This run uses the ASAP7 PDK with modified .lib files. The gates' delay, capacitance and power values were changed, so the results differ from those of the original ASAP7. The other PDK files (.lef, .gds, wire RC) are unchanged.

## config.mk

```make
export PLATFORM = asap7
export DESIGN_NAME = conv_run_sequencer
export DESIGN_NICKNAME = d
export VERILOG_FILES = /design/src/rtl/conv_run_sequencer.sv
export SDC_FILE = /design/constraint.sdc
export NUM_CORES = 1
export LEC_CHECK = 0
export BC_NLDM_LIB_FILES = /design/modified/asap7sc7p5t_AO_RVT_FF_nldm_211120.lib /design/modified/asap7sc7p5t_INVBUF_RVT_FF_nldm_220122.lib /design/modified/asap7sc7p5t_OA_RVT_FF_nldm_211120.lib /design/modified/asap7sc7p5t_SIMPLE_RVT_FF_nldm_211120.lib /design/modified/asap7sc7p5t_SEQ_RVT_FF_nldm_220123.lib
export BUFFER_PORTS_ARGS = -buffer_cell BUFx2_ASAP7_75t_R
export CAP_MARGIN = 20
export CORE_ASPECT_RATIO = 1.2
export CORE_MARGIN = 1.2
export CORE_UTILIZATION = 59
export CORNER = BC
export CTS_BUF_LIST = BUFx16f_ASAP7_75t_R
export DETAILED_ROUTE_END_ITERATION = 10
export PLACE_DENSITY = 0.82
export SYNTH_ARGS = -nofsm -noshare
export SYNTH_HDL_FRONTEND = slang
export SYNTH_SLANG_ARGS = --single-unit
```

## constraint.sdc

```tcl
# times in ps, capacitances in fF
create_clock -name i_CLK -period 385 [get_ports i_CLK]
set_input_delay 38.5 -clock i_CLK [delete_from_list [all_inputs] [get_ports i_CLK]]
set_output_delay 38.5 -clock i_CLK [all_outputs]
set_load 1 [all_outputs]
```

## src/rtl/conv_run_sequencer.sv

```systemverilog
// -----------------------------------------------------------------------------
// conv_run_sequencer
//
// Sequences the 2D-convolution datapath for one image frame.
//   LOAD   : host i_valid pulses become line-buffer write addresses 0..L-1.
//   STREAM : one line-buffer column read per cycle, addresses 0..L-1.
//   DRAIN  : waits for the convolution pipeline to flush its last result.
//   DONE   : o_EOP held until the next i_load.
//
// Result write-back: every read is tagged with its column index k and carried
// alongside the convolution core latency. Columns 0 and 1 only prime the
// kernel window, so column k writes result address k-2.
//
// Optional feature (macro SEQ_CYCLE_CNT_EN): adds o_run_cycles, a saturating
// 16-bit count of the cycles spent streaming and draining the last frame.
//
// Ports
//   i_CLK          system clock
//   i_rst          synchronous active-high reset
//   i_load         load mode level
//   i_run          run request level (held until EOP)
//   i_valid        single-cycle pulse: new column word on the write data
//   i_imgLength    image width L in columns
//   o_wr_en/addr   line-buffer write strobe / address
//   o_rd_en/addr   line-buffer read strobe / address (memory has 1-cycle latency)
//   o_conv_valid   read data valid at the convolution core input
//   o_res_wr_en    result memory write strobe
//   o_res_addr     result memory address
//   o_EOP          frame done, sticky until next load
//   o_err          sticky: load overflow, or L<3 at run
//   o_run_cycles   (SEQ_CYCLE_CNT_EN only) streaming cycle count
// -----------------------------------------------------------------------------
module conv_run_sequencer #(
    parameter int NB_ADDR  = 10,
    parameter int CONV_LAT = 2      // legal range 1..7
) (
    input  logic               i_CLK,
    input  logic               i_rst,
    input  logic               i_load,
    input  logic               i_run,
    input  logic               i_valid,
    input  logic [NB_ADDR-1:0] i_imgLength,
    output logic               o_wr_en,
    output logic [NB_ADDR-1:0] o_wr_addr,
    output logic               o_rd_en,
    output logic [NB_ADDR-1:0] o_rd_addr,
    output logic               o_conv_valid,
    output logic               o_res_wr_en,
    output logic [NB_ADDR-1:0] o_res_addr,
    output logic               o_EOP,
    output logic               o_err
`ifdef SEQ_CYCLE_CNT_EN
    ,
    output logic [15:0]        o_run_cycles
`endif
);

    typedef enum logic [2:0] {
        ST_IDLE,
        ST_LOAD,
        ST_STREAM,
        ST_DRAIN,
        ST_DONE
    } state_t;

    localparam logic [NB_ADDR-1:0] C_ONE   = NB_ADDR'(1);
    localparam logic [NB_ADDR-1:0] C_TWO   = NB_ADDR'(2);
    localparam logic [NB_ADDR-1:0] C_THREE = NB_ADDR'(3);

    state_t               r_state;
    state_t               w_state_next;
    logic                 w_load_start;
    logic                 w_issue_rd;
    logic                 w_short;
    logic                 w_err_clr;
    logic                 w_stream_entry;
    logic                 w_wr_req;
    logic                 w_pipe_busy;
    logic                 w_res_hit;

    logic [NB_ADDR-1:0]   r_load_cnt;
    logic                 r_load_full;
    logic                 r_wr_en;
    logic [NB_ADDR-1:0]   r_wr_addr;
    logic [NB_ADDR-1:0]   r_len;
    logic [NB_ADDR-1:0]   r_rd_cnt;
    logic                 r_rd_en;
    logic [NB_ADDR-1:0]   r_rd_addr;
    logic                 r_conv_valid;
    logic [NB_ADDR-1:0]   r_conv_k;
    logic                 r_err;
    logic [CONV_LAT-1:0]  r_sh_v;
    logic [NB_ADDR-1:0]   r_sh_k [CONV_LAT];

    // ---------------- next-state / control ----------------
    always_comb begin
        w_state_next = r_state;
        w_load_start = 1'b0;
        w_issue_rd   = 1'b0;
        w_short      = 1'b0;
        w_err_clr    = 1'b0;
        case (r_state)
            ST_IDLE: begin
                if (i_load) begin
                    w_state_next = ST_LOAD;
                    w_load_start = 1'b1;
                end else if (i_run) begin
                    w_state_next = ST_STREAM;
                end
            end
            ST_LOAD: begin
                if (i_run)        w_state_next = ST_STREAM;
                else if (!i_load) w_state_next = ST_IDLE;
            end
            ST_STREAM: begin
                // r_len was captured on entry, so it is stable here.
                if (r_len < C_THREE) begin
                    w_state_next = ST_DONE;
                    w_short      = 1'b1;
                end else begin
                    w_issue_rd = 1'b1;
                    if (r_rd_cnt == r_len - C_ONE) w_state_next = ST_DRAIN;
                end
            end
            ST_DRAIN: begin
                // The last pipeline stage may be writing right now; that write
                // completes in this cycle, so EOP rises strictly after it.
                if (!w_pipe_busy) w_state_next = ST_DONE;
            end
            ST_DONE: begin
                if (i_load) begin
                    w_state_next = ST_LOAD;
                    w_load_start = 1'b1;
                    w_err_clr    = 1'b1;
                end
            end
            default: w_state_next = ST_IDLE;
        endcase
    end

    assign w_stream_entry = (w_state_next == ST_STREAM) && (r_state != ST_STREAM);
    assign w_wr_req       = (r_state == ST_LOAD) && i_valid;

    // Anything still in flight ahead of the final shift-register stage.
    always_comb begin
        w_pipe_busy = r_rd_en | r_conv_valid;
        for (int i = 0; i < CONV_LAT - 1; i++) begin
            w_pipe_busy = w_pipe_busy | r_sh_v[i];
        end
    end

    // ---------------- sequential state ----------------
    always_ff @(posedge i_CLK) begin
        if (i_rst) begin
            r_state      <= ST_IDLE;
            r_load_cnt   <= '0;
            r_load_full  <= 1'b0;
            r_wr_en      <= 1'b0;
            r_wr_addr    <= '0;
            r_len        <= '0;
            r_rd_cnt     <= '0;
            r_rd_en      <= 1'b0;
            r_rd_addr    <= '0;
            r_conv_valid <= 1'b0;
            r_conv_k     <= '0;
            r_err        <= 1'b0;
        end else begin
            r_state <= w_state_next;

            // Load side: write at the counter, saturating at L-1.
            r_wr_en <= 1'b0;
            if (w_load_start) begin
                r_load_cnt  <= '0;
                r_load_full <= 1'b0;
            end else if (w_wr_req) begin
                if (!r_load_full) begin
                    r_wr_en   <= 1'b1;
                    r_wr_addr <= r_load_cnt;
                    if (r_load_cnt == i_imgLength - C_ONE) r_load_full <= 1'b1;
                    else                                   r_load_cnt  <= r_load_cnt + C_ONE;
                end
            end

            // Stream side.
            if (w_stream_entry) begin
                r_len    <= i_imgLength;
                r_rd_cnt <= '0;
            end
            r_rd_en <= w_issue_rd;
            if (w_issue_rd) begin
                r_rd_addr <= r_rd_cnt;
                r_rd_cnt  <= r_rd_cnt + C_ONE;
            end
            r_conv_valid <= r_rd_en;
            r_conv_k     <= r_rd_addr;

            if (w_err_clr)
                r_err <= 1'b0;
            else if (w_short || (w_wr_req && r_load_full && !w_load_start))
                r_err <= 1'b1;
        end
    end

    // ---------------- latency-matching tag pipeline ----------------
    always_ff @(posedge i_CLK) begin
        if (i_rst) begin
            r_sh_v[0] <= 1'b0;
            r_sh_k[0] <= '0;
        end else begin
            r_sh_v[0] <= r_conv_valid;
            r_sh_k[0] <= r_conv_k;
        end
    end

    generate
        for (genvar gi = 1; gi < CONV_LAT; gi++) begin : g_tag_stage
            always_ff @(posedge i_CLK) begin
                if (i_rst) begin
                    r_sh_v[gi] <= 1'b0;
                    r_sh_k[gi] <= '0;
                end else begin
                    r_sh_v[gi] <= r_sh_v[gi-1];
                    r_sh_k[gi] <= r_sh_k[gi-1];
                end
            end
        end
    endgenerate

    // Columns 0 and 1 are window fill; subtraction only happens for k>=2.
    assign w_res_hit = r_sh_v[CONV_LAT-1] && (r_sh_k[CONV_LAT-1] >= C_TWO);

`ifdef SEQ_CYCLE_CNT_EN
    logic [15:0] r_run_cycles;
    always_ff @(posedge i_CLK) begin
        if (i_rst) begin
            r_run_cycles <= '0;
        end else if (w_stream_entry) begin
            r_run_cycles <= '0;
        end else if ((r_state == ST_STREAM || r_state == ST_DRAIN) &&
                     (w_state_next == ST_STREAM || w_state_next == ST_DRAIN) &&
                     (r_run_cycles != 16'hFFFF)) begin
            r_run_cycles <= r_run_cycles + 16'd1;
        end
    end
    assign o_run_cycles = r_run_cycles;
`endif

    // ---------------- outputs ----------------
    assign o_wr_en      = r_wr_en;
    assign o_wr_addr    = r_wr_addr;
    assign o_rd_en      = r_rd_en;
    assign o_rd_addr    = r_rd_addr;
    assign o_conv_valid = r_conv_valid;
    assign o_res_wr_en  = w_res_hit;
    assign o_res_addr   = w_res_hit ? (r_sh_k[CONV_LAT-1] - C_TWO) : '0;
    assign o_EOP        = (r_state == ST_DONE);
    assign o_err        = r_err;

endmodule

```

## asap7_excerpts/config.mk

```make
# Excerpt of asap7/config.mk
# A value set with ?= is a default, which the design's own settings replace.
export DONT_USE_CELLS          = *x1p*_ASAP7* *xp*_ASAP7*
export DONT_USE_CELLS          += SDF* ICG*
export MIN_ROUTING_LAYER       ?= M2
export MIN_CLK_ROUTING_LAYER   ?= M4
export MAX_ROUTING_LAYER       ?= M7
```

## asap7_excerpts/tech.lef

```lef
# Excerpt of asap7/lef/asap7_tech_1x_201209.lef
LAYER M2
  TYPE ROUTING ;
  DIRECTION HORIZONTAL ;
  WIDTH 0.018 ;
  PITCH 0.045 0.036 ;
END M2
LAYER M3
  TYPE ROUTING ;
  DIRECTION VERTICAL ;
  PITCH 0.036 ;
  WIDTH 0.018 ;
END M3
LAYER M4
  TYPE ROUTING ;
  DIRECTION HORIZONTAL ;
  PITCH 0.048 ;
  WIDTH 0.024 ;
END M4
LAYER M5
  TYPE ROUTING ;
  DIRECTION VERTICAL ;
  PITCH 0.048 ;
  WIDTH 0.024 ;
END M5
LAYER M6
  TYPE ROUTING ;
  DIRECTION HORIZONTAL ;
  PITCH 0.064 ;
  WIDTH 0.032 ;
END M6
LAYER M7
  TYPE ROUTING ;
  DIRECTION VERTICAL ;
  PITCH 0.064 ;
  WIDTH 0.032 ;
  TYPE ROUTING ;
  DIRECTION VERTICAL ;
END M7
# Excerpt of asap7/lef/asap7sc7p5t_28_R_1x_220121a.lef
SITE asap7sc7p5t
  CLASS CORE ;
  SIZE 0.054 BY 0.270 ;
END asap7sc7p5t
```

## asap7_excerpts/setRC.tcl

```tcl
# Excerpt of asap7/setRC.tcl
# kohm/um and fF/um, for estimates until the routed wires are extracted.
set_layer_rc -layer M2 -resistance 4.62311E-02 -capacitance 1.84542E-01
set_layer_rc -layer M3 -resistance 3.63251E-02 -capacitance 1.53955E-01
set_layer_rc -layer M4 -resistance 2.03083E-02 -capacitance 1.89434E-01
set_layer_rc -layer M5 -resistance 1.93005E-02 -capacitance 1.71593E-01
set_layer_rc -layer M6 -resistance 1.18619E-02 -capacitance 1.76146E-01
set_layer_rc -layer M7 -resistance 1.25311E-02 -capacitance 1.47030E-01
set_wire_rc -signal -resistance 3.23151E-02 -capacitance 1.73323E-01
set_wire_rc -clock -resistance 5.13971E-02 -capacitance 1.44549E-01
```

## asap7_excerpts/modified/cells.lib

```liberty
/* Modified .lib (not the original ASAP7 values) */
/* An excerpt, not the whole library; the values are the modified ones that the flow read. Cells:
   for some kinds of gate, the type with the most instances after synthesis of run 1. It also covers
   part of the worst setup path after synthesis of run 1. Some of that path's arcs have their delay
   table, with only the index points near the path's slews and loads. The other tables are samples,
   cut to their first index points. All files have the units and conditions of the first. Other
   cells, attributes and tables are omitted. */
/* /design/modified/asap7sc7p5t_AO_RVT_FF_nldm_211120.lib (modified) */
library (asap7sc7p5t_AO_RVT_FF_nldm_211120) {
  delay_model : table_lookup;
  capacitive_load_unit (1,ff);
  leakage_power_unit : "1pW";
  time_unit : "1ps";
  voltage_unit : "1V";
  nom_voltage : 0.77;
  lu_table_template (delay_template_7x7_x1) {
    variable_1 : input_net_transition;
    variable_2 : total_output_net_capacitance;
  }
  cell (AO21x1_ASAP7_75t_R) {
    area : 0.08748;
    leakage_power () {
      value : 36.0866;
    }
    pin (Y) {
      direction : output;
      function : "(A1 * A2) + (B)";
    }
    pin (A1) {
      direction : input;
      capacitance : 0.551807;
    }
    pin (A2) {
      direction : input;
      capacitance : 0.564414;
    }
    pin (B) {
      direction : input;
      capacitance : 0.564672;
    }
  }
  cell (AOI21x1_ASAP7_75t_R) {
    area : 0.11664;
    pin (Y) {
      direction : output;
      function : "(!A1 * !B) + (!A2 * !B)";
      timing () {
        related_pin : "A2";
        timing_sense : negative_unate;
        timing_type : combinational;
        cell_fall (delay_template_7x7_x1) {
          index_1 ("10, 20, 40");
          index_2 ("0.72, 1.44");
          values ( \
            "9.5622, 11.7473", \
            "11.3947, 13.8647", \
            "13.8381, 16.9481" \
          );
        }
      }
    }
    pin (A1) {
      direction : input;
      capacitance : 1.10341;
    }
    pin (A2) {
      direction : input;
      capacitance : 0.969895;
    }
    pin (B) {
      direction : input;
      capacitance : 1.10504;
    }
  }
}
/* /design/modified/asap7sc7p5t_INVBUF_RVT_FF_nldm_220122.lib (modified) */
library (asap7sc7p5t_INVBUF_RVT_FF_nldm_211120) {
  lu_table_template (delay_template_7x7_x1) {
    variable_1 : input_net_transition;
    variable_2 : total_output_net_capacitance;
  }
  cell (BUFx2_ASAP7_75t_R) {
    area : 0.0729;
    leakage_power () {
      value : 66.9735;
    }
    pin (Y) {
      direction : output;
      function : "A";
    }
    pin (A) {
      direction : input;
      capacitance : 0.588583;
    }
  }
  cell (BUFx6f_ASAP7_75t_R) {
    area : 0.1458;
    pin (Y) {
      direction : output;
      function : "A";
      timing () {
        related_pin : "A";
        timing_sense : positive_unate;
        timing_type : combinational;
        cell_fall (delay_template_7x7_x1) {
          index_1 ("20, 40");
          index_2 ("5.76, 11.52, 23.04");
          values ( \
            "19.8932, 22.8745, 28.2088", \
            "24.849, 27.9686, 33.418" \
          );
        }
      }
    }
    pin (A) {
      direction : input;
      capacitance : 1.35982;
    }
  }
  cell (INVx1_ASAP7_75t_R) {
    area : 0.04374;
    leakage_power () {
      value : 24.136;
    }
    pin (Y) {
      direction : output;
      function : "!A";
      timing () {
        related_pin : "A";
        timing_sense : negative_unate;
        timing_type : combinational;
        cell_rise (delay_template_7x7_x1) {
          index_1 ("5, 10");
          index_2 ("0.72, 1.44");
          values ( \
            "7.46469, 10.303", \
            "9.58895, 12.72" \
          );
        }
      }
    }
    pin (A) {
      direction : input;
      capacitance : 0.758925;
    }
  }
}
/* /design/modified/asap7sc7p5t_OA_RVT_FF_nldm_211120.lib (modified) */
library (asap7sc7p5t_OA_RVT_FF_nldm_211120) {
  lu_table_template (delay_template_7x7_x1) {
    variable_1 : input_net_transition;
    variable_2 : total_output_net_capacitance;
  }
  power_lut_template (power_template_7x7_x1) {
    variable_1 : input_transition_time;
    variable_2 : total_output_net_capacitance;
  }
  cell (OA211x2_ASAP7_75t_R) {
    area : 0.11664;
    leakage_power () {
      value : 70.3168;
    }
    pin (Y) {
      direction : output;
      function : "(A1 * B * C) + (A2 * B * C)";
      timing () {
        related_pin : "A1";
        timing_sense : positive_unate;
        timing_type : combinational;
        cell_rise (delay_template_7x7_x1) {
          index_1 ("5, 10, 20");
          index_2 ("1.44, 2.88, 5.76");
          values ( \
            "24.3923, 28.0268, 34.0296", \
            "26.1812, 29.695, 35.7267", \
            "29.6252, 33.2244, 39.2334" \
          );
        }
      }
      internal_power () {
        related_pin : "C";
        when : "(!A1 * A2 * B)";
        rise_power (power_template_7x7_x1) {
          index_1 ("5, 10");
          index_2 ("1.44, 2.88");
          values ( \
            "0.403925, 0.414484", \
            "0.400179, 0.410381" \
          );
        }
      }
    }
    pin (A1) {
      direction : input;
      capacitance : 0.735986;
    }
    pin (A2) {
      direction : input;
      capacitance : 0.77577;
    }
    pin (B) {
      direction : input;
      capacitance : 0.594343;
    }
    pin (C) {
      direction : input;
      capacitance : 0.608275;
    }
  }
}
/* /design/modified/asap7sc7p5t_SIMPLE_RVT_FF_nldm_211120.lib (modified) */
library (asap7sc7p5t_SIMPLE_RVT_FF_nldm_250407) {
  lu_table_template (delay_template_7x7) {
    variable_1 : input_net_transition;
    variable_2 : total_output_net_capacitance;
  }
  power_lut_template (power_template_7x7) {
    variable_1 : input_transition_time;
    variable_2 : total_output_net_capacitance;
  }
  cell (AND2x2_ASAP7_75t_R) {
    area : 0.08748;
    pin (Y) {
      direction : output;
      function : "(A * B)";
      timing () {
        related_pin : "A";
        timing_sense : positive_unate;
        timing_type : combinational;
        cell_fall (delay_template_7x7) {
          index_1 ("10, 20");
          index_2 ("1.44, 2.88");
          values ( \
            "30.8359, 35.0552", \
            "37.0554, 41.2767" \
          );
        }
      }
    }
    pin (A) {
      direction : input;
      capacitance : 0.531595;
    }
    pin (B) {
      direction : input;
      capacitance : 0.54239;
    }
  }
  cell (AND3x1_ASAP7_75t_R) {
    area : 0.08748;
    cell_leakage_power : 30.9515;
    leakage_power () {
      value : 30.9515;
    }
    pin (Y) {
      direction : output;
      function : "(A * B * C)";
      timing () {
        related_pin : "C";
        timing_sense : positive_unate;
        timing_type : combinational;
        cell_rise (delay_template_7x7) {
          index_1 ("20, 40");
          index_2 ("1.44, 2.88");
          values ( \
            "40.4137, 48.7662", \
            "43.7797, 52.2742" \
          );
        }
      }
    }
    pin (A) {
      direction : input;
      capacitance : 0.614123;
    }
    pin (B) {
      direction : input;
      capacitance : 0.5757;
    }
    pin (C) {
      direction : input;
      capacitance : 0.606692;
    }
  }
  cell (AND3x2_ASAP7_75t_R) {
    area : 0.10206;
    pin (Y) {
      direction : output;
      function : "(A * B * C)";
      timing () {
        related_pin : "C";
        timing_sense : positive_unate;
        timing_type : combinational;
        cell_rise (delay_template_7x7) {
          index_1 ("20, 40, 80, 160");
          index_2 ("1.44, 2.88, 5.76, 11.52");
          values ( \
            "42.6998, 48.1768, 57.2527, 72.9958", \
            "46.4628, 52.0457, 61.2808, 77.1693", \
            "52.2955, 58.031, 67.3873, 83.4523", \
            "60.8874, 66.9755, 76.621, 92.9889" \
          );
        }
      }
    }
    pin (A) {
      direction : input;
      capacitance : 0.614878;
    }
    pin (B) {
      direction : input;
      capacitance : 0.575595;
    }
    pin (C) {
      direction : input;
      capacitance : 0.606787;
    }
  }
  cell (NAND2x1_ASAP7_75t_R) {
    area : 0.08748;
    cell_leakage_power : 53.3066;
    leakage_power () {
      value : 53.3066;
    }
    pin (Y) {
      direction : output;
      function : "(!A) + (!B)";
      timing () {
        related_pin : "A";
        timing_sense : negative_unate;
        timing_type : combinational;
        cell_rise (delay_template_7x7) {
          index_1 ("5, 10, 20");
          index_2 ("0.72, 1.44, 2.88");
          values ( \
            "11.4773, 14.4407, 20.201", \
            "13.9031, 16.8841, 22.6837", \
            "18.1956, 21.7425, 27.7707" \
          );
        }
      }
    }
    pin (A) {
      direction : input;
      capacitance : 1.10056;
    }
    pin (B) {
      direction : input;
      capacitance : 1.10216;
    }
  }
  cell (NOR2x1_ASAP7_75t_R) {
    area : 0.08748;
    cell_leakage_power : 18.8079;
    leakage_power () {
      value : 18.8079;
    }
    pin (Y) {
      direction : output;
      function : "(!A * !B)";
      timing () {
        related_pin : "A";
        timing_sense : negative_unate;
        timing_type : combinational;
        cell_rise (delay_template_7x7) {
          index_1 ("5, 10, 20");
          index_2 ("0.72, 1.44");
          values ( \
            "12.0814, 15.4451", \
            "14.2515, 17.7225", \
            "17.0472, 21.1856" \
          );
        }
      }
      internal_power () {
        related_pin : "B";
        rise_power (power_template_7x7) {
          index_1 ("5, 10, 20");
          index_2 ("0.72, 1.44, 2.88");
          values ( \
            "0.874165, 0.894367, 0.910616", \
            "0.851704, 0.868458, 0.890536", \
            "0.847735, 0.856236, 0.870317" \
          );
        }
      }
    }
    pin (A) {
      direction : input;
      capacitance : 1.15481;
    }
    pin (B) {
      direction : input;
      capacitance : 1.17044;
    }
  }
  cell (OR3x1_ASAP7_75t_R) {
    area : 0.08748;
    cell_leakage_power : 53.1489;
    leakage_power () {
      value : 53.1489;
    }
    pin (Y) {
      direction : output;
      function : "(A) + (B) + (C)";
      timing () {
        related_pin : "A";
        timing_sense : positive_unate;
        timing_type : combinational;
        cell_rise (delay_template_7x7) {
          index_1 ("5, 10, 20");
          index_2 ("0.72, 1.44, 2.88");
          values ( \
            "12.4819, 15.0826, 19.9572", \
            "14.2403, 16.8443, 21.7282", \
            "16.642, 19.2835, 24.2344" \
          );
        }
      }
    }
    pin (A) {
      direction : input;
      capacitance : 0.68638;
    }
    pin (B) {
      direction : input;
      capacitance : 0.643846;
    }
    pin (C) {
      direction : input;
      capacitance : 0.678581;
    }
  }
  cell (XNOR2x2_ASAP7_75t_R) {
    area : 0.16038;
    cell_leakage_power : 112.686;
    leakage_power () {
      value : 112.686;
    }
    pin (Y) {
      direction : output;
      function : "(A * B) + (!A * !B)";
      timing () {
        related_pin : "A";
        timing_sense : non_unate;
        timing_type : combinational;
        cell_rise (delay_template_7x7) {
          index_1 ("5, 10");
          index_2 ("1.44, 2.88, 5.76");
          values ( \
            "25.0897, 27.8333, 32.7589", \
            "26.4877, 29.2378, 34.1585" \
          );
        }
      }
    }
    pin (A) {
      direction : input;
      capacitance : 1.42856;
    }
    pin (B) {
      direction : input;
      capacitance : 1.33893;
    }
  }
}
/* /design/modified/asap7sc7p5t_SEQ_RVT_FF_nldm_220123.lib (modified) */
library (asap7sc7p5t_SEQ_RVT_FF_nldm_220123) {
  lu_table_template (delay_template_7x7) {
    variable_1 : input_net_transition;
    variable_2 : total_output_net_capacitance;
  }
  power_lut_template (passive_power_template_7x1) {
    variable_1 : input_transition_time;
  }
  cell (DFFHQNx1_ASAP7_75t_R) {
    area : 0.2916;
    leakage_power () {
      value : 70.8281;
    }
    pin (QN) {
      direction : output;
      function : "IQN";
      timing () {
        related_pin : "CLK";
        timing_sense : non_unate;
        timing_type : rising_edge;
        cell_rise (delay_template_7x7) {
          index_1 ("5, 10");
          index_2 ("1.44, 2.88, 5.76, 11.52");
          values ( \
            "45.616, 52.3155, 63.5289, 83.1576", \
            "47.5017, 54.2088, 65.4474, 85.0923" \
          );
        }
      }
    }
    pin (CLK) {
      direction : input;
      capacitance : 0.495909;
      internal_power () {
        when : "(!D * !QN)";
        fall_power (passive_power_template_7x1) {
          index_1 ("5, 10, 20");
          values ( \
            "1.2336, 1.22364, 1.21478" \
          );
        }
      }
    }
    pin (D) {
      direction : input;
      capacitance : 0.590282;
    }
    ff (IQN,IQNN) {
      clocked_on : "CLK";
      next_state : "!D";
    }
  }
}
```

(results with the modified .lib)
# --- Cells and area after synthesis of run 1, for the excerpt's cell types ---
synth_cells_by_type:
  columns: ["cell", "n", "total_area_um2"]
  rows:
  - ["DFFHQNx1", 90, 26.244]
  - ["INVx1", 57, 2.493]
  - ["NOR2x1", 42, 3.674]
  - ["OA211x2", 28, 3.266]
  - ["OR3x1", 24, 2.100]
  - ["AO21x1", 23, 2.012]
  - ["BUFx2", 22, 1.604]
  - ["AND3x1", 18, 1.575]
  - ["NAND2x1", 18, 1.575]
  - ["AOI21x1", 16, 1.866]
  - ["XNOR2x2", 14, 2.245]
  - ["AND2x2", 12, 1.050]
  - ["BUFx6f", 3, 0.437]
  - ["AND3x2", 1, 0.102]
  - ["other types (23)", 97, 12.014]
  - ["total", 465, 62.257]

# --- Slew, load and delay along the worst setup path after synthesis of run 1 ---
# Ideal clock, no wire load.
synth_launch:
  path_kind: "reg-to-output"
  launch_clock_arrival_ps: 0.0
synth_path_arcs:
  columns: ["cell", "pins", "edges", "input_slew_ps", "fanout", "load_cap_fF", "arc_delay_ps", "out_arrival_ps"]
  rows:
  - ["DFFHQNx1", "CLK->QN", "rise->rise", 0.0, 4, 3.65, 53.4, 53.4]
  - ["AND3x1", "A->Y", "rise->rise", 37.2, 4, 3.15, 57.4, 110.9]
  - ["AND3x2", "C->Y", "rise->rise", 44.0, 4, 3.74, 55.4, 166.3]
  - ["AND3x1", "C->Y", "rise->rise", 33.2, 3, 2.54, 49.1, 215.4]
  - ["AND2x2", "B->Y", "rise->rise", 37.3, 3, 2.46, 44.0, 259.4]
  - ["AOI21x1", "A2->Y", "rise->fall", 22.7, 1, 1.36, 14.0, 273.4]
  - ["BUFx6f", "A->Y", "fall->fall", 20.1, 10, 7.41, 20.8, 294.2]
  - ["AND2x2", "A->Y", "fall->fall", 11.0, 1, 1.00, 30.2, 324.3]
synth_path_end:
  arrival_time_ps: 324.3
  required_ps: 346.5
  setup_slack_ps: 22.2

(results with the modified .lib)
==> results.cfg, run 1 <==
[timing]
clock_skew_ps = 7.017
slew_viol_final = 0
hold_viol = 0
clock.fmax_ghz = 2.646
timing.final.crit_share_pct = 98.15
hold_slack_ps = 11.74
fin_ws_ps = 7.138
setup_viol = 0
period_needed_ps = 377.9
worstMarginPinSlew_ps = 138.9
slew_headroom_pct = 56.61
rsz0062_at_grt = yes
setup_tns_ps = 0

[setup_path]
crit_slowest_cell = AND5x2
r2r_setup_slack_ps = 7
reg2reg_from = r_len[2]
end_kind = register
worstPathRequired_ps = 414
reg2reg_depth = 6
worstReg2RegEnd = r_rd_cnt[9]
crit_type = register to register
path_cells = AND4x1, AND5x2, OR2x2, NOR3x1, OAI22x1, AO32x1
cpPeakStageDelay_ps = 71
arrival_ps = 407
cp_max_fo = 15
crit_path_start_kind = register

[route]
viasPerCell = 6.749
wirelength_m2_um = 389
ant_nets = 0
m3WireLength_um = 538
vias = 4083
drt_iter0_drc = 111
post_drt_wl_per_cell_um = 1.737
totalWireLength_mm = 1.051
wl_m4_um = 87
dr.max_layer_used = M5
first_pass_iters = 3
drc = 0

[die]
die_x_um = 11.78
die_h_um = 13.65
row_count = 41
dieArea_um2 = 160.8
core_um2 = 102.8
initial_utilization_pct = 60.55
ios = 51

[global_route]
grt_pass1_wl_mm = 1.731
grt.total_usage_pct = 8.212
overflow = 0
grt_max_degree = 40
grt_pass1_vias = 3967

[finish]
area_growth_pct = 14.73
final_core_util_pct = 69.47
diodes = 0
fin_cells = 605
drive_gt1_share_pct = 37.28
postLayoutCellArea_um2 = 71.43
finalNetCount = 534

[synth]
yosys.area.top_type = DFFHQNx1
seq_area_frac_synth_pct = 42.15
synth_common_cells = DFFHQNx1, INVx1, NOR2x1
synth.area.top_cells = DFFHQNx1, NOR2x1, OA211x2
syn_area_per_cell_um2 = 0.1339
syn_inst = 465
yosysMostFrequentCell = DFFHQNx1
synth_top_cell_area_share_pct = 42.15
syn_nets = 480
synth_ff_type = DFFHQNx1
synth_seq_cells = 90
ys_types = 37
synthArstFlopShare_pct = 0
synth_area_um2 = 62.26
ys_warn_count = 1

[power_and_ir_drop]
leakage_nw = 28.57
power_density_nw_per_um2 = 17490
power_mw = 1.249
vdd_ir_drop_max_v = 0.008433

[clock_tree]
cts_buffers = 9
htree_levels = 3
root_buffer = BUFx16f
cts.reportedPaths.clkPinSlew_ps = 12
cts_sinks = 90
cts_tree = done
clk_latency_ps = 45
clk_path_buf_depth = 2

[hold_path]
hold_class = input pin to register
min_from = i_rst
holdPathStages = 2
worstHoldEndpoint = r_rd_cnt[8]

[status]
status = complete, no violations

[place]
hpwlAfterDp_um = 797.9
dp.cells = 584
dp_slack_ps = 6.234
place.gp.congestion = 0.5271
io_buffers = 50
place_area_um2 = 67.10

[flow_run]
drv_cap = 0
## sequential cells by signal, indices dropped and copies added (netlist names), 2 cells and up
register,cells
o_rd_addr,10
o_wr_addr,10
r_conv_k,10
r_len,10
r_load_cnt,10
r_rd_cnt,10
r_sh_k,20
r_sh_v,2
r_state,3
## where the power goes
group | switching (mW) | internal (mW) | total (mW)
sequential | 0.0146 | 0.646 | 0.660
combinational | 0.0701 | 0.101 | 0.171
clock | 0.148 | 0.269 | 0.418
## kinds of logic after synthesis
group / share of synthesized area, %
compound gates: 20.37
buf+inv: 8.173
simple gates: 23.63
flops: 42.15
xor+xnor: 5.667
## cell usage in the layout (no fill, tap or decap), drive strengths merged, types with 12 or more instances in the layout
cell | synthesis | layout
INV | 57 | 62
AND3 | 19 | 19
NOR2 | 45 | 45
OR3 | 24 | 24
AO21 | 23 | 23
OA21 | 16 | 16
XNOR2 | 14 | 14
OAI21 | 14 | 14
NAND2 | 18 | 18
DFFHQN | 90 | 90
AND2 | 12 | 12
BUF | 29 | 82
OA211 | 28 | 28
AOI21 | 16 | 16
## cell type report
class	instances	area, µm²
fill	522	31.39
multi-input combinational	289	31.10
sequential	90	26.24
timing repair buffer	72	5.584
clock buffer	10	3.208
inverter	57	2.493
tap	82	2.391
clock inverter	5	0.4082
## worst max-delay path by stage
| stage | startpoint | to | slack (ps) | cells past startpoint |
|---|---|---|---|---|
| after floorplan | r_sh_k[1][1] | o_res_addr[2] | 22 | 7 |
| after global placement | r_sh_k[1][2] | o_res_addr[2] | 14 | 7 |
| after detailed placement | r_sh_k[1][2] | o_res_addr[2] | 6 | 7 |
| after CTS | r_sh_k[1][1] | o_res_addr[1] | 3 | 7 |
| after global routing | r_sh_k[1][2] | o_res_addr[0] | -2 | 7 |
| final | r_len[2] | r_rd_cnt[9] | 7 | 6 |
## what timing repair did
action,in CTS,in global routing
hold buffers,0,0
setup buffers,4,2
gates resized for setup,3,1
pin swaps,6,4
endpoints found under the hold margin,0,0
endpoints found under the setup margin,9,7
## per-layer routing
layer | vias up | track usage [%]
M7 | - | 0
M6 | 0 | 0
M5 | 0 | 2.808
M4 | 33 | 2.412
M3 | 185 | 17.62
M2 | 2188 | 17.04
M1 | 1677 | -
## critical path, delay by kind of cell (launching register included)
| kind | cells | cell delay (ps) |
|---|---|---|
| AOI/OAI and AO/OA | 2 | 57 |
| DFF | 1 | 63 |
| and+or+nand+nor | 4 | 238 |
No activity file was read; power rests on OpenSTA's default activity.
==> inputs of run 2 (changes only) <==
--- a/config.mk
+++ b/config.mk
@@ -8,13 +8,15 @@
 export BC_NLDM_LIB_FILES = /design/modified/asap7sc7p5t_AO_RVT_FF_nldm_211120.lib /design/modified/asap7sc7p5t_INVBUF_RVT_FF_nldm_220122.lib /design/modified/asap7sc7p5t_OA_RVT_FF_nldm_211120.lib /design/modified/asap7sc7p5t_SIMPLE_RVT_FF_nldm_211120.lib /design/modified/asap7sc7p5t_SEQ_RVT_FF_nldm_220123.lib
 export BUFFER_PORTS_ARGS = -buffer_cell BUFx2_ASAP7_75t_R
 export CAP_MARGIN = 20
+export CELL_PAD_IN_SITES_DETAIL_PLACEMENT = 0
+export CELL_PAD_IN_SITES_GLOBAL_PLACEMENT = 1
 export CORE_ASPECT_RATIO = 1.2
 export CORE_MARGIN = 1.2
-export CORE_UTILIZATION = 59
+export CORE_UTILIZATION = 47
 export CORNER = BC
 export CTS_BUF_LIST = BUFx16f_ASAP7_75t_R
 export DETAILED_ROUTE_END_ITERATION = 10
-export PLACE_DENSITY = 0.82
+export PLACE_DENSITY_LB_ADDON = 0.1
 export SYNTH_ARGS = -nofsm -noshare
 export SYNTH_HDL_FRONTEND = slang
 export SYNTH_SLANG_ARGS = --single-unit
(results with the modified .lib)
==> run 2 against run 1 <==
Net effect:
- clock power grew 2%
- sequential power hardly changed
- largest cell class unchanged
- via count shrank 1.8%
- final cell count up 2.6%
- combinational power hardly changed
- global-route usage decreased by 1.0 points
- routed wire length up 6.9%
- cell area grew 1.4%
- first-iteration DRC count decreased by 15%
- clock skew down 3.2 ps
- power grew 0.79%
==> results.cfg, run 2 (same netlist as run 1, synthesis figures left out) <==
[finish]
mostFrequentLayoutCells = DFFHQNx1, INVx1, BUFx2, NOR2x1
final_common_cell = DFFHQNx1
seq_area_um2 = 26.24
diodes = 0
n_fill_cell = 689
postLayoutCellArea_um2 = 72.46
area_growth_pct = 16.39
largest_reg_flops = 20
finalNetCount = 539
drive_gt1_share_pct = 38.00
final_core_util_pct = 55.98
top_register = r_sh_k
fin_cells = 621
multi_input_area_um2 = 31.10

[timing]
clock_skew_ps = 3.865
slew_viol_final = 0
setup_viol = 0
fin_ws_ps = 8.246
period_needed_ps = 376.8
hold_viol = 0
worstMarginPinSlew_ps = 136.8
setup_tns_ps = 0
hold_slack_ps = 25.16
timing.final.crit_share_pct = 97.86
rsz0062_at_grt = yes
slew_headroom_pct = 57.26
clock.fmax_ghz = 2.654

[setup_path]
crit_type = register to output pin
startpoint = r_sh_k[1][2]
reg2reg_from = r_len[2]
arrival_ps = 338
cp_max_fo = 7
end_kind = output pin
worstPathRequired_ps = 347
crit_path_start_kind = register

[place]
dp.cells = 598
io_buffers = 50
place.gp.congestion = 0.5359
place_area_um2 = 67.74
hpwlAfterDp_um = 855.5
dp_slack_ps = 9.187

[power_and_ir_drop]
leakage_nw = 29.13
power_mw = 1.259
power_density_nw_per_um2 = 17380
vdd_ir_drop_max_v = 0.006613

[global_route]
overflow = 0
grt_max_degree = 45
grt_pass1_wl_mm = 1.786
grt.total_usage_pct = 7.173
grt_pass1_vias = 3837

[clock_tree]
cts.reportedPaths.clkPinSlew_ps = 11
ctsHoldBuffers = 0
root_buffer = BUFx16f
cts_buffers = 9
htree_levels = 3
clk_latency_ps = 43
clk_path_buf_depth = 2
cts_sinks = 90
cts_tree = done

[route]
drc = 0
m3WireLength_um = 617
vias = 4008
ant_nets = 0
totalWireLength_mm = 1.123
first_pass_iters = 4
drt_iter0_drc = 94
wirelength_m2_um = 417
viasPerCell = 6.454
post_drt_wl_per_cell_um = 1.808
wl_m4_um = 62

[die]
dieArea_um2 = 193.7
die_h_um = 15.01
row_count = 46
die_x_um = 12.91
core_um2 = 129.4
initial_utilization_pct = 48.10
ios = 51

[hold_path]
hold_class = input pin to register
min_from = i_imgLength[9]

[flow_run]
drv_cap = 0

[status]
status = complete, no violations
## run 2: cell count changes in the layout (fill, tap and decap cells not counted), sizes merged
cell | before | now
BUF | 82 | 87
CKINVDC | 0 | 1
## run 2: power breakdown
group          internal [mW]  leakage [nW]  total [mW]  switching, mW
Combinational          0.102          19.4       0.173         0.0710
Clock                  0.271          2.79       0.427          0.156
Sequential             0.645          6.94       0.659         0.0134
Total                   1.02          29.1        1.26          0.241
## run 2: worst paths after layout
path                            slack [ps]       endpoint  depth (start not counted)
worst max register to register          26    r_rd_cnt[9]                          7
worst min register to register          46   r_sh_k[1][6]                          1
worst max-delay path                     8  o_res_addr[2]                          7
worst min-delay path                    25       r_len[9]                          2
## run 2: layout make-up
type	count	share of cell area (%)
Clock buffer	10	4.427
Inverter	57	3.441
Clock inverter	6	0.9859
Multi-Input combinational cell	289	42.92
Timing Repair Buffer	77	8.310
Sequential cell	90	36.22
Tap cell	92	3.702
## run 2: layer usage
metal	up-vias	part of all wire, %	global-route usage, %
M1	1688	-	-
M2	2172	37	13.89
M3	118	55	16.06
M4	30	5.5	2.305
M5	0	2.3	2.282
M6	0	0	0
M7	-	0	0
## run 2: worst max-delay path, stage by stage, from the launching register on
cell and delay (ps):
DFFHQNx1 49, AND3x1 42, AND3x2 45, AND3x4 44
AND2x4 31, AOI21x1 23, AND2x2 45, BUFx3 16
## run 2: repair_timing
action                                 in CTS  in global routing
pin swaps                                   5                  3
cloned                                      0                  0
setup endpoints to repair                   9                  8
resized for setup                           3                  1
endpoints found under the hold margin       0                  0
setup buffers                               4                  3
==> inputs of run 3 (changes only) <==
--- a/config.mk
+++ b/config.mk
@@ -5,6 +5,7 @@
 export SDC_FILE = /design/constraint.sdc
 export NUM_CORES = 1
 export LEC_CHECK = 0
+export ABC_AREA = 1
 export BC_NLDM_LIB_FILES = /design/modified/asap7sc7p5t_AO_RVT_FF_nldm_211120.lib /design/modified/asap7sc7p5t_INVBUF_RVT_FF_nldm_220122.lib /design/modified/asap7sc7p5t_OA_RVT_FF_nldm_211120.lib /design/modified/asap7sc7p5t_SIMPLE_RVT_FF_nldm_211120.lib /design/modified/asap7sc7p5t_SEQ_RVT_FF_nldm_220123.lib
 export BUFFER_PORTS_ARGS = -buffer_cell BUFx2_ASAP7_75t_R
 export CAP_MARGIN = 20
(results with the modified .lib)
==> run 3 against run 2 <==
Net effect:
- global-route usage fell by 0.20 points
- first-iteration DRC count rose by 11%
- clock skew rose by 0.56 ps
- maximum frequency fell by 1.3%
- non-clock buffer count fell by 2
- routed wire length rose by 1.5%
- sequential power rose by 0.9%
- via count rose by 3.5%
- core utilization fell by 0.30 points
- synthesized cell count rose by 12%
- register-to-register slack got worse by 12 ps
==> results.cfg, run 3 <==
[synth]
synth_top_cell_area_share_pct = 38.75
ys_warn_count = 1
synth_seq_cells = 90
syn_area_per_cell_um2 = 0.1295
syn_inst = 523
synth_area_um2 = 67.72
syn_nets = 538
synthArstFlopShare_pct = 0
ys_types = 37
synth_ff_type = DFFHQNx1
synth_common_cells = DFFHQNx1, INVx1, NAND2x1
seq_area_frac_synth_pct = 38.75
synth.area.top_cells = DFFHQNx1, OA21x2, XOR2x2
yosys.area.top_type = DFFHQNx1
yosysMostFrequentCell = DFFHQNx1

[global_route]
grt_max_degree = 24
grt.total_usage_pct = 6.970
grt_pass1_vias = 4116
overflow = 0
grt_pass1_wl_mm = 1.899

[hold_path]
holdPathStages = 2
min_from = i_imgLength[9]
worstHoldEndpoint = r_len[9]
hold_class = input pin to register

[timing]
rsz0062_at_grt = yes
period_needed_ps = 381.7
clock_skew_ps = 4.428
setup_viol = 0
worstMarginPinSlew_ps = 139.6
clock.fmax_ghz = 2.620
slew_viol_final = 0
slew_headroom_pct = 56.38
hold_viol = 0
timing.final.crit_share_pct = 99.15
fin_ws_ps = 3.272

[clock_tree]
htree_levels = 3
cts.reportedPaths.clkPinSlew_ps = 12
root_buffer = BUFx16f
cts_sinks = 90
clk_latency_ps = 44
cts_buffers = 9
ctsHoldBuffers = 0
cts_tree = done
clk_path_buf_depth = 2

[power_and_ir_drop]
power_mw = 1.320
internal-power_mw = 1.045
switchingPower_uw = 275.4
power_frac_comb_pct = 16.6
power_density_nw_per_um2 = 16770
swShare_pct = 20.87
pwr-share-seq_pct = 50.4
p_clk_share_pct = 33.1
vdd_ir_drop_max_v = 0.006698
leakage_nw = 32.38

[route]
ant_nets = 0
viasPerCell = 6.039
wirelength_m2_um = 434
drt_iter0_drc = 104
m3WireLength_um = 632
post_drt_wl_per_cell_um = 1.659
wl_m4_um = 43
first_pass_iters = 4
vias = 4149
totalWireLength_mm = 1.140
dr.max_layer_used = M5
drc = 0

[setup_path]
worstReg2RegEnd = r_rd_cnt[7]
reg2reg_from = r_rd_cnt[0]
crit_top_cell = AOI21x1
crit_path_start_kind = register
cpPeakStageDelay_ps = 51
arrival_ps = 343
critPathTopFamily = simple AND/OR/NAND/NOR gates
path_cells = AND3x4, NAND3x2, NOR2x2, AND2x4, NAND2x2, INVx2, AOI21x1, INVx4, AOI21x1, BUFx3
reg2reg_depth = 10
crit_slowest_cell = AND3x4
worstPathRequired_ps = 347
r2r_setup_slack_ps = 14
crit_buf_inv = 3
cp_max_fo = 4
crit_type = register to output pin
end_kind = output pin

[die]
die_h_um = 15.55
die_x_um = 13.36
ios = 51
dieArea_um2 = 207.7
row_count = 48
initial_utilization_pct = 47.91
core_um2 = 141.4

[status]
status = complete, no violations

[finish]
fin_cells = 687
mostFrequentLayoutCells = DFFHQNx1, INVx1, NAND2x1, NOR2x1, OA21x2
multi_input_area_um2 = 35.94
drive_gt1_share_pct = 37.90
postLayoutCellArea_um2 = 78.72
finalNetCount = 601
final_common_cell = DFFHQNx1
largest_reg_flops = 20
area_growth_pct = 16.23
n_fill_cell = 741
top_register = r_sh_k
seq_area_um2 = 26.24
final_core_util_pct = 55.68
diodes = 0

[place]
dp_slack_ps = 9.995
place_area_um2 = 73.61
hpwlAfterDp_um = 913.5
dp.cells = 660
io_buffers = 50
place.gp.congestion = 0.5622

[flow_run]
drv_cap = 0
## run 3: cell types whose count changed in the layout (fill, tap and decap cells not counted), moves of 12 or more
cell	previous run	this run
INVx1	57	77
OA21x2	16	53
XNOR2x2	14	2
OR3x1	24	2
AO21x1	23	11
XOR2x2	8	32
OA211x2	28	7
AOI21x1	16	30
NOR2x1	42	55
NAND2x1	18	58
## run 3: worst reg2reg max path: stages (launching register included)
cell and delay, ps:
DFFHQNx1 61, NOR2x1 38, AND2x2 54, NAND2x1 28
NOR2x1 27, INVx1 31, NOR2x1 29, NAND2x1 31
NAND2x1 14, INVx1 17, OA211x2 28
## run 3: worst max path at each step
stage	startpoint	endpoint	cells after the start
after floorplan	r_sh_k[1][1]	o_res_addr[5]	9
after global placement	r_sh_k[1][2]	o_res_addr[5]	10
after detailed placement	r_sh_k[1][2]	o_res_addr[5]	10
after CTS	r_sh_k[1][2]	o_res_addr[5]	10
after global routing	r_sh_k[1][1]	o_res_addr[5]	10
final	r_sh_k[1][1]	o_res_addr[5]	10
## run 3: final cells by class
type	instances	area share, %
timing repair buffer	75	7.557
tap	96	3.556
clock buffer	10	4.075
inverter	83	4.779
multi-input combinational	327	45.66
sequential	90	33.34
clock inverter	6	1.037
## run 3: power groups by stage
stage	clock, mW	combinational, mW	sequential (mW)
floorplan	0	0.187	0.682
global placement	0	0.214	0.683
detailed placement	0	0.214	0.684
CTS	0.441	0.218	0.666
global route	0.451	0.228	0.666
finish	0.437	0.219	0.665
## run 3: kinds of logic (layout without fill, tap and decap cells)
logic type,count (synthesis),in the layout,synth area share [%]
AND/OR/NAND/NOR,166,166,23.81
AO/OA/AOI/OAI,126,126,20.95
buffers and inverters,106,174,8.181
flip-flops,90,90,38.75
XOR/XNOR,35,35,8.310
## run 3: per-stage QoR
stage	TNS, ps	hold WS (ps)
3_3_place_gp	0	47.42
6_report	0	17.64
4_1_cts	0	16.04
5_1_grt	-53.03	18.77
2_1_floorplan	0	45.84
3_5_place_dp	0	47.68
## run 3: repair_timing
item / in CTS / in global routing
hold endpoints to repair: 0 / 0
setup buffers: 8 / 3
pin swaps: 3 / 6
endpoints found under the setup margin: 10 / 9
gates resized for setup: 0 / 8
## run 3: layer usage
layer / vias up / global-route usage, %
M1: 1784 / -
M2: 2224 / 13.76
M3: 110 / 15.75
M4: 31 / 1.803
M5: 0 / 2.167
M6: 0 / 0
M7: - / 0
